**src/rtl/cpu_pkg.sv**
```systemverilog
// Shared definitions for the 8-bit CPU control path.
// Holds the opcode map, the control-word bit layout, the micro-step count
// and a small helper that builds one-hot control bits by name.
package cpu_pkg;

    // Control-word width and micro-steps per instruction (T0..T4).
    localparam int CW    = 16;
    localparam int STEPS = 5;

    // Opcode map (IR[7:4]); 0x9..0xD are undefined and behave as NOP.
    localparam logic [3:0] OP_NOP = 4'h0;
    localparam logic [3:0] OP_LDA = 4'h1;
    localparam logic [3:0] OP_ADD = 4'h2;
    localparam logic [3:0] OP_SUB = 4'h3;
    localparam logic [3:0] OP_STA = 4'h4;
    localparam logic [3:0] OP_LDI = 4'h5;
    localparam logic [3:0] OP_JMP = 4'h6;
    localparam logic [3:0] OP_JC  = 4'h7;
    localparam logic [3:0] OP_JZ  = 4'h8;
    localparam logic [3:0] OP_OUT = 4'hE;
    localparam logic [3:0] OP_HLT = 4'hF;

    // Control-word bit positions, MSB first:
    // {hlt, mi, ri, ro, io, ii, ai, ao, eo, su, bi, oi, ce, co, j, fi}
    localparam int CB_HLT = 15;  // halt clock
    localparam int CB_MI  = 14;  // MAR in
    localparam int CB_RI  = 13;  // RAM in
    localparam int CB_RO  = 12;  // RAM out
    localparam int CB_IO  = 11;  // IR operand out
    localparam int CB_II  = 10;  // IR in
    localparam int CB_AI  = 9;   // A in
    localparam int CB_AO  = 8;   // A out
    localparam int CB_EO  = 7;   // ALU out
    localparam int CB_SU  = 6;   // ALU subtract
    localparam int CB_BI  = 5;   // B in
    localparam int CB_OI  = 4;   // OUT register in
    localparam int CB_CE  = 3;   // PC count enable
    localparam int CB_CO  = 2;   // PC out
    localparam int CB_J   = 1;   // PC load (jump)
    localparam int CB_FI  = 0;   // flags in

    // Sequencer run mode: stepping normally, or stopped by HLT until clr.
    typedef enum logic {
        MODE_RUN    = 1'b0,
        MODE_HALTED = 1'b1
    } mode_t;

    // One-hot control word with only bit 'idx' set; lets the microcode read
    // as a list of named signals instead of hex constants.
    function automatic logic [CW-1:0] cb(input int idx);
        logic [CW-1:0] one;
        one = {{(CW-1){1'b0}}, 1'b1};
        return one << idx;
    endfunction

endpackage

```
**src/rtl/control_sequencer_if.sv**
```systemverilog
// Sequencer-facing bundle: the run/decode inputs coming from the CPU
// datapath and the control word, step and halt status going back to it.
// 'master' is the CPU/datapath side, 'slave' is the sequencer.
interface control_sequencer_if #(
    parameter int CW = cpu_pkg::CW
);
    logic          run;
    logic [3:0]    opcode;
    logic          carry;
    logic          zero;
    logic [CW-1:0] ctrl;
    logic [2:0]    step;
    logic          halted;

    modport master (
        output run,
        output opcode,
        output carry,
        output zero,
        input  ctrl,
        input  step,
        input  halted
    );

    modport slave (
        input  run,
        input  opcode,
        input  carry,
        input  zero,
        output ctrl,
        output step,
        output halted
    );

endinterface

```
**src/rtl/microcode_rom.sv**
```systemverilog
// Combinational microcode: (opcode, step, carry, zero) -> control word and
// an end-of-instruction flag. Holds no state.
// Optional feature: SEQ_EARLY_END_EN -- when defined, 'last' marks each
// instruction's final useful step so the sequencer returns to T0 early;
// when undefined, 'last' is only asserted at T4 and every instruction
// takes the full five steps.
module microcode_rom
    import cpu_pkg::*;
(
    input  logic [3:0]    opcode,
    input  logic [2:0]    step,
    input  logic          carry,
    input  logic          zero,
    output logic [CW-1:0] ctrl,
    output logic          last
);

    // Decode the control word for the current step; fetch is shared by all
    // opcodes, execute steps depend on the opcode and, for JC/JZ, the flags.
    // NOTE: every output of an always_comb gets a default on entry, so any
    // path that does not assign it falls back to 0 instead of inferring a latch.
    always_comb begin
        ctrl = '0;
        case (step)
            3'd0: ctrl = cb(CB_CO) | cb(CB_MI);
            3'd1: ctrl = cb(CB_RO) | cb(CB_II) | cb(CB_CE);
            3'd2: begin
                case (opcode)
                    OP_LDA, OP_ADD, OP_SUB, OP_STA:
                        ctrl = cb(CB_IO) | cb(CB_MI);
                    OP_LDI: ctrl = cb(CB_IO) | cb(CB_AI);
                    OP_JMP: ctrl = cb(CB_IO) | cb(CB_J);
                    OP_JC:  if (carry) ctrl = cb(CB_IO) | cb(CB_J);
                    OP_JZ:  if (zero)  ctrl = cb(CB_IO) | cb(CB_J);
                    OP_OUT: ctrl = cb(CB_AO) | cb(CB_OI);
                    OP_HLT: ctrl = cb(CB_HLT);
                    default: ctrl = '0;
                endcase
            end
            3'd3: begin
                case (opcode)
                    OP_LDA:         ctrl = cb(CB_RO) | cb(CB_AI);
                    OP_ADD, OP_SUB: ctrl = cb(CB_RO) | cb(CB_BI);
                    OP_STA:         ctrl = cb(CB_AO) | cb(CB_RI);
                    default:        ctrl = '0;
                endcase
            end
            3'd4: begin
                case (opcode)
                    OP_ADD:  ctrl = cb(CB_EO) | cb(CB_AI) | cb(CB_FI);
                    OP_SUB:  ctrl = cb(CB_EO) | cb(CB_AI) | cb(CB_FI) | cb(CB_SU);
                    default: ctrl = '0;
                endcase
            end
            default: ctrl = '0;
        endcase
    end

`ifdef SEQ_EARLY_END_EN
    // Flag the last non-zero step of each instruction so the next step is T0.
    always_comb begin
        last = 1'b0;
        case (opcode)
            OP_ADD, OP_SUB: last = (step == 3'(STEPS - 1));
            OP_LDA, OP_STA: last = (step == 3'd3);
            default:        last = (step == 3'd2);
        endcase
    end
`else
    // Fixed-length instructions: only the final step ends the instruction.
    assign last = (step == 3'(STEPS - 1));
`endif

endmodule

```
**src/rtl/control_sequencer.sv**
```systemverilog
// Microcode sequencer for the 8-bit CPU. Owns the micro-step counter and
// the halt state, both updated on the falling edge of clk so the decoded
// control word is stable for the whole clk-high phase in which the
// downstream registers capture. The control word is gated to zero during
// reset, pause (run=0) and halt.
// Optional feature: SEQ_EARLY_END_EN (see microcode_rom) shortens
// instructions by returning to T0 after their last useful step.
module control_sequencer
    import cpu_pkg::*;
(
    input  logic                clk,
    input  logic                clr,
    control_sequencer_if.slave  bus
);

    logic [2:0]    step_q;
    logic [2:0]    step_d;
    mode_t         mode_q;
    mode_t         mode_d;
    logic [CW-1:0] rom_ctrl;
    logic          rom_last;
    logic          active;

    microcode_rom u_rom (
        .opcode (bus.opcode),
        .step   (step_q),
        .carry  (bus.carry),
        .zero   (bus.zero),
        .ctrl   (rom_ctrl),
        .last   (rom_last)
    );

    // The sequencer only advances, and the control word is only passed
    // through, when out of reset, enabled and not halted.
    assign active = clr && bus.run && (mode_q == MODE_RUN);

    // State register: falling-edge update with synchronous active-low clear.
    // NOTE: sequential state uses non-blocking assignments so every flop
    // samples the pre-edge values, independent of statement order.
    always_ff @(negedge clk) begin
        if (!clr) begin
            step_q <= '0;
            mode_q <= MODE_RUN;
        end else begin
            step_q <= step_d;
            mode_q <= mode_d;
        end
    end

    // Next-state: hold unless active; HLT freezes the step at T2 and enters
    // the halted mode, otherwise wrap at end of instruction or increment.
    always_comb begin
        step_d = step_q;
        mode_d = mode_q;
        if (active) begin
            if (rom_ctrl[CB_HLT]) begin
                mode_d = MODE_HALTED;
            end else if (rom_last || (step_q >= 3'(STEPS - 1))) begin
                step_d = '0;
            end else begin
                step_d = step_q + 3'd1;
            end
        end
    end

    // Combinational gating so no register write can happen in reset, pause
    // or halt, even within the current clk-high phase.
    assign bus.ctrl   = active ? rom_ctrl : '0;
    assign bus.step   = step_q;
    assign bus.halted = (mode_q == MODE_HALTED);

endmodule

```
**src/flat_wrapper.sv**
```systemverilog
// flat-port wrapper written by rule: the top's interface ports become plain ports
module control_sequencer_flat import cpu_pkg::*;
  (clk, clr, bus_run, bus_opcode, bus_carry, bus_zero, bus_ctrl, bus_step, bus_halted);
  control_sequencer_if bus_i ();
  input  logic clk;
  input  logic clr;
  input wire logic [$bits(bus_i.run)-1:0] bus_run;
  input wire logic [$bits(bus_i.opcode)-1:0] bus_opcode;
  input wire logic [$bits(bus_i.carry)-1:0] bus_carry;
  input wire logic [$bits(bus_i.zero)-1:0] bus_zero;
  output wire logic [$bits(bus_i.ctrl)-1:0] bus_ctrl;
  output wire logic [$bits(bus_i.step)-1:0] bus_step;
  output wire logic [$bits(bus_i.halted)-1:0] bus_halted;
  assign bus_i.run = bus_run;
  assign bus_i.opcode = bus_opcode;
  assign bus_i.carry = bus_carry;
  assign bus_i.zero = bus_zero;
  assign bus_ctrl = bus_i.ctrl;
  assign bus_step = bus_i.step;
  assign bus_halted = bus_i.halted;
  control_sequencer u_core (.clk(clk), .clr(clr), .bus(bus_i));
endmodule
```
**config.mk**
```make
export PLATFORM = asap7
export DESIGN_NAME = control_sequencer_flat
export DESIGN_NICKNAME = d
export VERILOG_FILES = /design/src/rtl/cpu_pkg.sv /design/src/rtl/control_sequencer_if.sv /design/src/rtl/microcode_rom.sv /design/src/rtl/control_sequencer.sv /design/src/flat_wrapper.sv
export SDC_FILE = /design/constraint.sdc
export NUM_CORES = 1
export LEC_CHECK = 0
export ABC_AREA = 1
export BUFFER_PORTS_ARGS = -buffer_cell BUFx4_ASAP7_75t_R
export CAP_MARGIN = 10
export CELL_PAD_IN_SITES_DETAIL_PLACEMENT = 2
export CELL_PAD_IN_SITES_GLOBAL_PLACEMENT = 2
export CORE_UTILIZATION = 29
export CORNER = TC
export CTS_CLUSTER_DIAMETER = 5
export DETAILED_ROUTE_END_ITERATION = 10
export PLACE_DENSITY = 0.78
export SYNTH_ARGS = -nofsm -noshare
export SYNTH_HDL_FRONTEND = slang
export SYNTH_SLANG_ARGS = --single-unit
```
**constraint.sdc**
```tcl
# times in ps, capacitances in fF
create_clock -name clk -period 260 [get_ports clk]
set_input_delay 26 -clock clk [delete_from_list [all_inputs] [get_ports clk]]
set_output_delay 26 -clock clk [all_outputs]
set_load 1 [all_outputs]
```
==> results of run 1 <==
[layout by cell type (no fill, tap or decap), types with 2 or more instances in the layout]
master                instances
OAI21x1_ASAP7_75t_R           3
NAND3x1_ASAP7_75t_R           2
AO21x1_ASAP7_75t_R            3
AOI21x1_ASAP7_75t_R           3
BUFx4f_ASAP7_75t_R           11
DFFLQNx2_ASAP7_75t_R          3
BUFx4_ASAP7_75t_R             8
NAND3x2_ASAP7_75t_R           2
NOR2x1_ASAP7_75t_R           16
BUFx2_ASAP7_75t_R             3
BUFx6f_ASAP7_75t_R           17
NOR2x2_ASAP7_75t_R            8
AND3x1_ASAP7_75t_R            2
INVx1_ASAP7_75t_R             6
BUFx3_ASAP7_75t_R            22
AND2x2_ASAP7_75t_R            5
NAND2x1_ASAP7_75t_R          10
INVx5_ASAP7_75t_R             2
INVx2_ASAP7_75t_R             3
OR3x1_ASAP7_75t_R             4
NAND2x2_ASAP7_75t_R           8
[state kept, by name, indices dropped and copies added (netlist names)]
| name | count |
|---|---|
| u_core.bus.step | 3 |
| u_core.bus.halted | 1 |
[layout make-up]
cell class                 instances  area share (%)
multi-input combinational         71           44.65
timing repair buffer              58           36.14
tap                               42           6.807
sequential                         4           6.726
inverter                          13           4.457
clock buffer                       3           1.216
[metrics by stage]
stage,hold slack (ps),cell area [sq um]
final,87.25,17.99
after global routing,91.26,17.99
after CTS,88.49,17.25
after global placement,78.07,15.53
after detailed placement,80.86,15.53
after floorplan,69.29,10.92
[worst max-delay path by stage]
| stage | startpoint | to | slack, ps |
|---|---|---|---|
| floorplan | u_core.bus.halted$_SDFFE_NN0P_ | bus_ctrl[8] | -75 |
| global placement | u_core.bus.step[0]$_SDFFE_NN0P_ | bus_ctrl[8] | -99 |
| detailed placement | u_core.bus.step[0]$_SDFFE_NN0P_ | bus_ctrl[8] | -102 |
| CTS | u_core.bus.step[0]$_SDFFE_NN0P_ | bus_ctrl[14] | -139 |
| global route | u_core.bus.step[1]$_SDFFE_NN0P_ | bus_ctrl[9] | -144 |
| finish | u_core.bus.step[0]$_SDFFE_NN0P_ | bus_ctrl[5] | -139 |
[logic make-up (layout without fill, tap and decap cells)]
kind of cell / count (synthesis) / after routing / share of synthesized area [%]
DFF: 4 / 4 / 11.22
AOI/OAI and AO/OA: 11 / 11 / 11.22
and+or+nand+nor: 60 / 60 / 62.55
buffers and inverters: 20 / 74 / 15.01
[what timing repair did]
item / 4_1_cts / 5_1_grt
pin swaps: 9 / 8
setup buffers: 6 / 6
setup endpoints to repair: 20 / 21
resized for setup: 36 / 9
[report_power, final]
part / internal, uW / switching (uW) / total [uW]
logic: 31.1 / 28.6 / 59.7
registers: 20.2 / 2.36 / 22.6
clock network: 11.7 / 9.29 / 21.0
[metal layers]
metal	up-vias	part of all wire, %	global-route usage [%]
M6	0	0	0
M7	-	0	0
M1	393	-	-
M5	0	3.6	2.191
M4	13	4.2	1.521
M3	35	53	13.74
M2	521	38	12.36
[worst max-delay path, stage by stage, from the launching register on]
cell and delay [ps]:
DFFLQNx2_ASAP7_75t_R 74, BUFx3_ASAP7_75t_R 31, INVx4_ASAP7_75t_R 11, BUFx6f_ASAP7_75t_R 17
AND3x1_ASAP7_75t_R 24, AND3x1_ASAP7_75t_R 29, BUFx4f_ASAP7_75t_R 19
==> flow_summary.yaml, run 1 <==
synth:
  async_set_or_reset_register_ratio_after_synthesis_pct: 0
  synthesis.nets: 104
  ys_types: 24
  synth-warning-count: 1
  postSynthRegisterBits: 4
  post-synth-top-area-fraction_pct: 15.15
  seq_area_frac_synth_pct: 11.22
  synthCells: 95
  synth.area.top_cells: "NOR2x1_ASAP7_75t_R, DFFLQNx1_ASAP7_75t_R, NAND2x2_ASAP7_75t_R"
  synth-main-ff-cell: "DFFLQNx1_ASAP7_75t_R"
  synthMostInstantiatedCell: "NOR2x1_ASAP7_75t_R"
  synthTopCellsByCount: "NOR2x1_ASAP7_75t_R, NAND2x1_ASAP7_75t_R, INVx1_ASAP7_75t_R, NAND2x2_ASAP7_75t_R"
  synth.cell_area_sq_um: 10.40
  postSynthAreaPerCell_sq_um: 0.1094
  synth_area_leader_cell: "NOR2x1_ASAP7_75t_R"
clocking:
  clock_sinks: 4
  cts_root_buf: "BUFx2_ASAP7_75t_R"
  clock_tree.htree_level_count: 1
  clock_latency_ps: 39
  number_of_cts_inserted_buffers: 3
  clockBufferDepth: 2
  clkSlewWorstSetupHoldPaths_ps: 13
  hold_buffers: 0
  tritoncts: "done"
floorplan:
  dieWidth_um: 7.987
  floorplan.initialDensity_pct: 30.87
  core_sq_um: 33.68
  floorplan.rows: 21
  top_level_ports: 29
  die_h_um: 7.987
  die-area_sq_um: 63.79
finish:
  sequential_cell_area_sq_um: 1.210
  flow.area_growth_from_synthesis_pct: 73.06
  antenna_cells: 0
  finish.net_count: 160
  drive_gt1_share_pct: 65.77
  fillerInstances: 246
  post-route-util_pct: 53.42
  multiInputGateArea_sq_um: 8.034
  final_cell_count_no_fill: 191
global_route:
  grt_max_degree: 7
  grt.total_usage_pct: 6.184
  first_global_vias: 1026
  grt_first_pass_wirelength_um: 496
  gr-total-overflow: 0
timing:
  final.setup.tns_ps: -2320
  timing.final.max_slew_violations: 0
  rsz0062_at_grt: "true"
  setup_viol: 20
  clock_skew_ps: 3.060
  final.setup.worst_slack_ps: -139.0
  maxSlewHeadroom_pct: 84.24
  timing_worst_slew_pin_value_ps: 50.45
  finalHoldViolations: 0
worst_setup_path:
  critPathMaxFanout: 4
  worst_setup_start_kind: "flip-flop"
  reg2reg_slack_ps: 51
  endpoint_kind: "output port"
  critical_path_arrival_ps: 373
  path_class: "reg2out"
  worstReg2RegEnd: "u_core.bus.step[2]$_SDFFE_NN0P_"
  required_ps: 234
  r2r_start: "u_core.bus.step[0]$_SDFFE_NN0P_"
  worst_r2r_path_depth: 6
route:
  drt-vias-per-instance: 5.037
  wl_m2_um: 128
  m3_length_um: 177
  drt_pass1_iterations: 2
  drtIter0Drc: 10
  wl_m4_um: 14
  avgRoutedWirePerCell_um: 1.743
  vias: 962
  drc: 0
  drtAntennaViolNets: 0
  wirelength_um: 333
placed_design:
  place.detailed.hpwl_um: 240.6
  port_buffers: 28
  gp_routability_congestion: 0.4667
  pre_cts_slack_ps: -102.3
  post-place-cells: 177
run_status:
  violations: "setup timing"
  outcome: "complete, but fails checks"
pwr:
  max-vdd-ir-drop_mv: 1.273
  static-leakage-power_uw: 0.02102
  fin_total_pwr_uw: 103.3
  power_per_cell_area_nw_per_um2: 5742
worst_hold_path:
  hold_end: "u_core.bus.halted$_SDFFE_NN0P_"
  holdCritPathClass: "reg2reg"
  timing.hold.worst_path_depth: 2
  min_from: "u_core.bus.halted$_SDFFE_NN0P_"
run:
  drv_cap: 0
(Power assumes the default switching activity.)
==> inputs of run 2 (changes only) <==
--- a/config.mk
+++ b/config.mk
@@ -7,14 +7,16 @@
 export LEC_CHECK = 0
 export ABC_AREA = 1
 export BUFFER_PORTS_ARGS = -buffer_cell BUFx4_ASAP7_75t_R
-export CAP_MARGIN = 10
 export CELL_PAD_IN_SITES_DETAIL_PLACEMENT = 2
 export CELL_PAD_IN_SITES_GLOBAL_PLACEMENT = 2
 export CORE_UTILIZATION = 29
 export CORNER = TC
 export CTS_CLUSTER_DIAMETER = 5
 export DETAILED_ROUTE_END_ITERATION = 10
-export PLACE_DENSITY = 0.78
+export GPL_TIMING_DRIVEN = 0
+export PLACE_DENSITY = 0.79
 export SYNTH_ARGS = -nofsm -noshare
 export SYNTH_HDL_FRONTEND = slang
+export SYNTH_HIERARCHICAL = 1
+export SYNTH_MINIMUM_KEEP_SIZE = 0
 export SYNTH_SLANG_ARGS = --single-unit
==> run 2 against run 1 <==
  * The flow still finishes with violations (setup timing)
  * Critical path depth is 3 higher
  * Synthesized cell count is 12% higher
  * Clock skew is 1.7 ps lower
  * Total power is 26% lower
  * Clock-buffer cell count stayed put
  * Final area is 8.8% higher
  * Area after synthesis is 4.2% higher
  * Sequential power is 15% lower
  * Final cell count is 7.9% higher
==> flow_summary.yaml, run 2 <==
clocking:
  tritoncts: "done"
  number_of_cts_inserted_buffers: 3
  clock_latency_ps: 37
  cts_root_buf: "BUFx2_ASAP7_75t_R"
  clock_tree.htree_level_count: 1
  clockBufferDepth: 2
  hold_buffers: 0
  clock_sinks: 4
  clkSlewWorstSetupHoldPaths_ps: 9
worst_setup_path:
  required_ps: 234
  critPathMaxFanout: 4
  endpoint_kind: "output port"
  critPathMostFrequentCell: "INVx2_ASAP7_75t_R"
  worst_setup_start_kind: "flip-flop"
  slowest_stage_delay_cp_ps: 61
  path_class: "reg2out"
  critical_path_arrival_ps: 379
  critical_path.slowest_cell: "DFFLQNx1_ASAP7_75t_R"
  cpLargestDelayFamily: "buffers and inverters"
  worstPathCellList: "INVx2 -> INVx4 -> NAND3x2 -> INVx2 -> BUFx3 -> OAI21x1 -> NAND2x1 -> AND2x2 -> BUFx6f"
  critPathBufInv: 5
global_route:
  grt.total_usage_pct: 6.390
  global_route.usage.m2_pct: 11.90
  grt_max_degree: 11
  global_route.usage.m4_pct: 1.810
  top_usage_layer: "M3"
  first_global_vias: 1127
  gr-total-overflow: 0
  grt_util_m3_pct: 15.40
  grt_first_pass_wirelength_um: 536
pwr:
  max-vdd-ir-drop_mv: 2.112
  fin_total_pwr_uw: 76.68
  static-leakage-power_uw: 0.02648
  power_per_cell_area_nw_per_um2: 3919
finish:
  most-common-layout-cells: "BUFx6f_ASAP7_75t_R, BUFx3_ASAP7_75t_R, AND2x2_ASAP7_75t_R, BUFx4_ASAP7_75t_R, NAND2x1_ASAP7_75t_R"
  finish.net_count: 173
  multiInputGateArea_sq_um: 8.777
  sequential_cell_area_sq_um: 1.166
  flow.area_growth_from_synthesis_pct: 80.62
  fin_area_sq_um: 19.57
  largest_reg_flops: 3
  fillerInstances: 259
  mostFrequentLayoutCell: "BUFx6f_ASAP7_75t_R"
  final_cell_count_no_fill: 206
  antenna_cells: 0
  drive_gt1_share_pct: 69.14
synth:
  synth-warning-count: 34
  synth.area.top_cells: "AND2x2_ASAP7_75t_R, NAND2x1_ASAP7_75t_R, DFFLQNx1_ASAP7_75t_R"
  post-synth-top-area-fraction_pct: 13.73
  async_set_or_reset_register_ratio_after_synthesis_pct: 0
  postSynthAreaPerCell_sq_um: 0.1022
  ys_types: 24
  synthTopCellsByCount: "AND2x2_ASAP7_75t_R, NAND2x1_ASAP7_75t_R, NOR2x1_ASAP7_75t_R"
  seq_area_frac_synth_pct: 10.77
  synthesis.nets: 115
  synth.cell_area_sq_um: 10.83
  synth_area_leader_cell: "AND2x2_ASAP7_75t_R"
  postSynthRegisterBits: 4
  synthCells: 106
  synthMostInstantiatedCell: "AND2x2_ASAP7_75t_R"
  synth-main-ff-cell: "DFFLQNx1_ASAP7_75t_R"
floorplan:
  top_level_ports: 29
  floorplan.rows: 22
  die-area_sq_um: 65.79
  dieWidth_um: 8.111
  die_h_um: 8.111
  core_sq_um: 35.93
  floorplan.initialDensity_pct: 30.15
route:
  vias: 1029
  wirelength_um: 346
  drt_pass1_iterations: 2
  drtIter0Drc: 9
  drtAntennaViolNets: 0
  drc: 0
  drt-vias-per-instance: 4.995
  avgRoutedWirePerCell_um: 1.680
run_status:
  outcome: "complete, but fails checks"
  violations: "setup timing"
timing:
  final.setup.worst_slack_ps: -145.1
  rsz0062_at_grt: "true"
  clock_skew_ps: 1.352
  finalHoldViolations: 0
  timing_worst_slew_pin_value_ps: 45.96
  maxSlewHeadroom_pct: 85.64
  timing.final.max_slew_violations: 0
  setup_viol: 23
  worst_hold_slack_ps: 100.8
worst_hold_path:
  holdCritPathClass: "reg2reg"
placed_design:
  post_dp_cell_area_sq_um: 15.57
  place.detailed.hpwl_um: 219.9
  port_buffers: 28
  gp_routability_congestion: 0.4568
  pre_cts_slack_ps: -135.1
  post-place-cells: 178
run:
  drv_cap: 0
## run 2: cell types whose count changed after synthesis, sizes merged, moves of 2 or more
| cell | previous run | this run |
|---|---|---|
| AO21 | 4 | 2 |
| AND3 | 2 | 4 |
| INV | 13 | 21 |
| BUF | 7 | 4 |
| NOR2 | 24 | 15 |
| AOI21 | 3 | 6 |
| AND2 | 6 | 18 |
| OR3 | 4 | 2 |
| OAI21 | 3 | 5 |
## run 2: metrics by stage
stage / util (%) / TNS (ps)
2_1_floorplan: - / -1231
3_3_place_gp: 43.34 / -1943
3_5_place_dp: 43.34 / -2000
4_1_cts: 52.96 / -2424
5_1_grt: 54.46 / -2535
6_report: 54.46 / -2391
## run 2: worst paths after layout
kind / start / endpoint / slack, ps / cells after the start
setup / recovery: u_core/bus.step[2]$_SDFFE_NN0P_ / bus_ctrl[14] / -145 / 9
hold / removal: u_core/bus.halted$_SDFFE_NN0P_ / u_core/bus.halted$_SDFFE_NN0P_ / 101 / 3
setup reg to reg: u_core/bus.step[2]$_SDFFE_NN0P_ / u_core/bus.step[1]$_SDFFE_NN0P_ / 20 / 9
hold reg to reg: u_core/bus.halted$_SDFFE_NN0P_ / u_core/bus.halted$_SDFFE_NN0P_ / 101 / 3
## run 2: layout make-up
class | instances | share of cell area, %
sequential | 4 | 5.961
inverter | 21 | 6.483
tap | 44 | 6.557
buffer | 3 | 1.565
multi-input combinational | 77 | 44.86
clock buffer | 3 | 1.118
timing repair buffer | 54 | 33.46
## run 2: layer usage
layer,wire length (um),vias up
M7,0,-
M6,0,0
M5,10,0
M4,14,16
M3,199,36
M2,122,549
M1,-,428
## run 2: worst reg2reg max path: cells and delay by family (launching register included)
kind | cells | stage delay, ps
buf+inv | 5 | 91
flops | 1 | 61
simple gates | 2 | 45
compound gates | 2 | 30
## run 2: power breakdown
part	switching [uW]	internal, uW	leakage (uW)
combinational	18.8	18.9	0.0254
sequential	0.448	18.8	0.000882
clock	8.06	11.6	0.000205
total	27.3	49.3	0.0265
## run 2: cell families (layout without fill, tap and decap cells)
family / Yosys count / after routing / share of synthesized area, %
compound gates: 13 / 13 / 13.59
buf+inv: 25 / 81 / 13.32
flops: 4 / 4 / 10.77
simple gates: 64 / 64 / 62.31
## run 2: repair_timing
item | in CTS | in global routing
setup buffers | 19 | 9
gates resized for setup | 50 | 3
pin swaps | 15 | 11
endpoints found under the setup margin | 24 | 23
gates cloned | 0 | 0
==> inputs of run 3 (changes only) <==
--- a/config.mk
+++ b/config.mk
@@ -5,16 +5,15 @@
 export SDC_FILE = /design/constraint.sdc
 export NUM_CORES = 1
 export LEC_CHECK = 0
-export ABC_AREA = 1
 export BUFFER_PORTS_ARGS = -buffer_cell BUFx4_ASAP7_75t_R
 export CELL_PAD_IN_SITES_DETAIL_PLACEMENT = 2
 export CELL_PAD_IN_SITES_GLOBAL_PLACEMENT = 2
-export CORE_UTILIZATION = 29
+export CORE_UTILIZATION = 28
 export CORNER = TC
 export CTS_CLUSTER_DIAMETER = 5
 export DETAILED_ROUTE_END_ITERATION = 10
 export GPL_TIMING_DRIVEN = 0
-export PLACE_DENSITY = 0.79
+export PLACE_DENSITY = 0.78
 export SYNTH_ARGS = -nofsm -noshare
 export SYNTH_HDL_FRONTEND = slang
 export SYNTH_HIERARCHICAL = 1
==> constraint.sdc (replaced) <==
# times in ps, capacitances in fF
create_clock -name clk -period 404 [get_ports clk]
set_input_delay 40.4 -clock clk [delete_from_list [all_inputs] [get_ports clk]]
set_output_delay 40.4 -clock clk [all_outputs]
set_load 1 [all_outputs]
==> run 3 against run 2 <==
  * The run still ends with setup timing unresolved
  * Sequential cell count is the same
  * Register-to-register slack gained 130 ps
  * Clock skew shrank 0.41 ps
  * Global-route usage shrank 0.79 points
  * Final area shrank 17%
  * Largest cell class unchanged
==> flow_summary.yaml, run 3 <==
worst_setup_path:
  cpLargestDelayFamily: "flip-flops"
  required_ps: 364
  critPathBufInv: 3
  critical_path.slowest_cell: "DFFLQNx1_ASAP7_75t_R"
  path_class: "reg2out"
  critPathMaxFanout: 5
  reg2reg_slack_ps: 149
  critPathMostFrequentCell: "BUFx6f_ASAP7_75t_R"
  endpoint_kind: "output port"
  critical_path_arrival_ps: 452
  worstPathCellList: "INVx2 -> BUFx6f -> XOR2x2 -> AND5x1 -> AO21x2 -> AND2x2 -> BUFx6f"
  slowest_stage_delay_cp_ps: 56
  worst_setup_start_kind: "flip-flop"
timing:
  finalHoldViolations: 0
  final.setup.worst_slack_ps: -88.83
  timing_worst_slew_pin_value_ps: 34.77
  timing.final.max_slew_violations: 0
  clock_skew_ps: 0.9409
  maxSlewHeadroom_pct: 89.13
  rsz0062_at_grt: "true"
  setup_viol: 16
placed_design:
  pre_cts_slack_ps: -74.64
  place.detailed.hpwl_um: 203.9
  port_buffers: 25
  gp_routability_congestion: 0.4668
floorplan:
  floorplan.initialDensity_pct: 29.23
  die_h_um: 7.875
  dieWidth_um: 7.875
  top_level_ports: 29
  die-area_sq_um: 62.02
  core_sq_um: 33.07
  floorplan.rows: 21
synth:
  synthMostInstantiatedCell: "AND2x2_ASAP7_75t_R"
  synth.area.top_cells: "AND2x2_ASAP7_75t_R, DFFLQNx1_ASAP7_75t_R, BUFx6f_ASAP7_75t_R"
  synthesis.nets: 102
  async_set_or_reset_register_ratio_after_synthesis_pct: 0
  synthCells: 93
  postSynthRegisterBits: 4
  synth_area_leader_cell: "AND2x2_ASAP7_75t_R"
  synth-main-ff-cell: "DFFLQNx1_ASAP7_75t_R"
  synth.cell_area_sq_um: 9.667
  synth-warning-count: 34
  seq_area_frac_synth_pct: 12.07
  postSynthAreaPerCell_sq_um: 0.1039
  synthTopCellsByCount: "AND2x2_ASAP7_75t_R, INVx1_ASAP7_75t_R, AND3x1_ASAP7_75t_R"
  post-synth-top-area-fraction_pct: 19.91
  ys_types: 26
global_route:
  grt_max_degree: 11
  grt_first_pass_wirelength_um: 436
  gr-total-overflow: 0
  grt.total_usage_pct: 5.598
  first_global_vias: 1016
run_status:
  outcome: "complete, but fails checks"
  violations: "setup timing"
route:
  wl_m4_um: 14
  drtIter0Drc: 4
  drtAntennaViolNets: 0
  avgRoutedWirePerCell_um: 1.494
  vias: 974
  m3_length_um: 129
  wl_m2_um: 104
  drc: 0
  drt-vias-per-instance: 5.472
  wirelength_um: 266
  drt_pass1_iterations: 2
finish:
  post-route-util_pct: 49.03
  drive_gt1_share_pct: 73.53
  mostFrequentLayoutCell: "AND2x2_ASAP7_75t_R"
  flow.area_growth_from_synthesis_pct: 67.71
  fillerInstances: 240
  finish.net_count: 147
  most-common-layout-cells: "AND2x2_ASAP7_75t_R, BUFx4_ASAP7_75t_R, BUFx6f_ASAP7_75t_R, BUFx3_ASAP7_75t_R, INVx1_ASAP7_75t_R"
  antenna_cells: 0
  largest_reg_flops: 3
pwr:
  power_per_cell_area_nw_per_um2: 3618
  max-vdd-ir-drop_mv: 3.353
  static-leakage-power_uw: 0.02080
  fin_total_pwr_uw: 58.66
clocking:
  clockBufferDepth: 2
  clock_tree.htree_level_count: 1
  clock_sinks: 4
  cts_root_buf: "BUFx2_ASAP7_75t_R"
  tritoncts: "done"
  clkSlewWorstSetupHoldPaths_ps: 9
  number_of_cts_inserted_buffers: 3
  clock_latency_ps: 37
worst_hold_path:
  holdCritPathClass: "reg2reg"
run:
  drv_cap: 0
==> run 3: path summary, 6_finish.rpt <==
| kind | start | end | depth (start not counted) |
|---|---|---|---|
| setup / recovery | u_core/bus.step[0]$_SDFFE_NN0P_ | bus_ctrl[9] | 7 |
| hold / removal | u_core/bus.step[0]$_SDFFE_NN0P_ | u_core/bus.step[0]$_SDFFE_NN0P_ | 4 |
| hold reg to reg | u_core/bus.step[0]$_SDFFE_NN0P_ | u_core/bus.step[0]$_SDFFE_NN0P_ | 4 |
| setup reg to reg | u_core/bus.step[0]$_SDFFE_NN0P_ | u_core/bus.step[1]$_SDFFE_NN0P_ | 9 |
==> run 3: worst register-to-register path, stage by stage, from the launching register on <==
cell and delay [ps]:
DFFLQNx1_ASAP7_75t_R 56, INVx2_ASAP7_75t_R 13, BUFx6f_ASAP7_75t_R 21, INVx2_ASAP7_75t_R 11
AND3x2_ASAP7_75t_R 33, AND3x4_ASAP7_75t_R 28, BUFx3_ASAP7_75t_R 20, INVx1_ASAP7_75t_R 12
AND2x2_ASAP7_75t_R 22, AO221x1_ASAP7_75t_R 28
==> run 3: report_power, final <==
part | switching [uW] | internal (uW)
Clock | 4.70 | 7.46
Sequential | 0.546 | 12.8
Combinational | 13.7 | 19.4
==> run 3: repair_timing <==
item	in CTS	in global routing
pin swaps	4	1
gates resized for setup	23	8
hold buffers	0	0
endpoints found under the setup margin	17	20
setup buffers	11	8
==> run 3: metrics by stage <==
stage	instances	cell area, sq um	setup TNS (ps)	hold slack (ps)
floorplan	93	9.914	-334.3	93.51
global placement	160	13.69	-841.5	91.17
detailed placement	160	13.69	-869.4	94.80
CTS	174	15.62	-1165	107.9
global route	178	16.21	-1282	118.2
finish	178	16.21	-1154	113.6
==> run 3: cells by family (layout without fill, tap and decap cells) <==
kind of cell | count (synthesis) | after routing | share of synthesized area, %
and+or+nand+nor | 48 | 48 | 48.42
DFF | 4 | 4 | 12.07
xor gates and xnor gates | 2 | 2 | 3.318
buffers and inverters | 22 | 65 | 15.99
AOI/OAI and AO/OA | 17 | 17 | 20.21
==> run 3: final cells by class <==
| type | instances | area (sq um) | share of cell area, % |
|---|---|---|---|
| multi-input cells | 67 | 7.436 | 45.86 |
| clock buffers | 3 | 0.2187 | 1.349 |
| repair buffers | 40 | 4.389 | 27.07 |
| inverters | 13 | 0.6853 | 4.227 |
| flip-flops and latches | 4 | 1.166 | 7.194 |
| plain buffers | 9 | 1.094 | 6.745 |
| well taps | 42 | 1.225 | 7.554 |
==> run 3: metal layers <==
layer  global-route usage, %  vias up  part of all wire (%)
M7                         0        -                     0
M6                         0        0                     0
M5                     2.161        0                   6.4
M4                     1.806       19                   5.3
M3                     11.86       38                    48
M2                     11.41      514                    39
M1                         -      403                     -
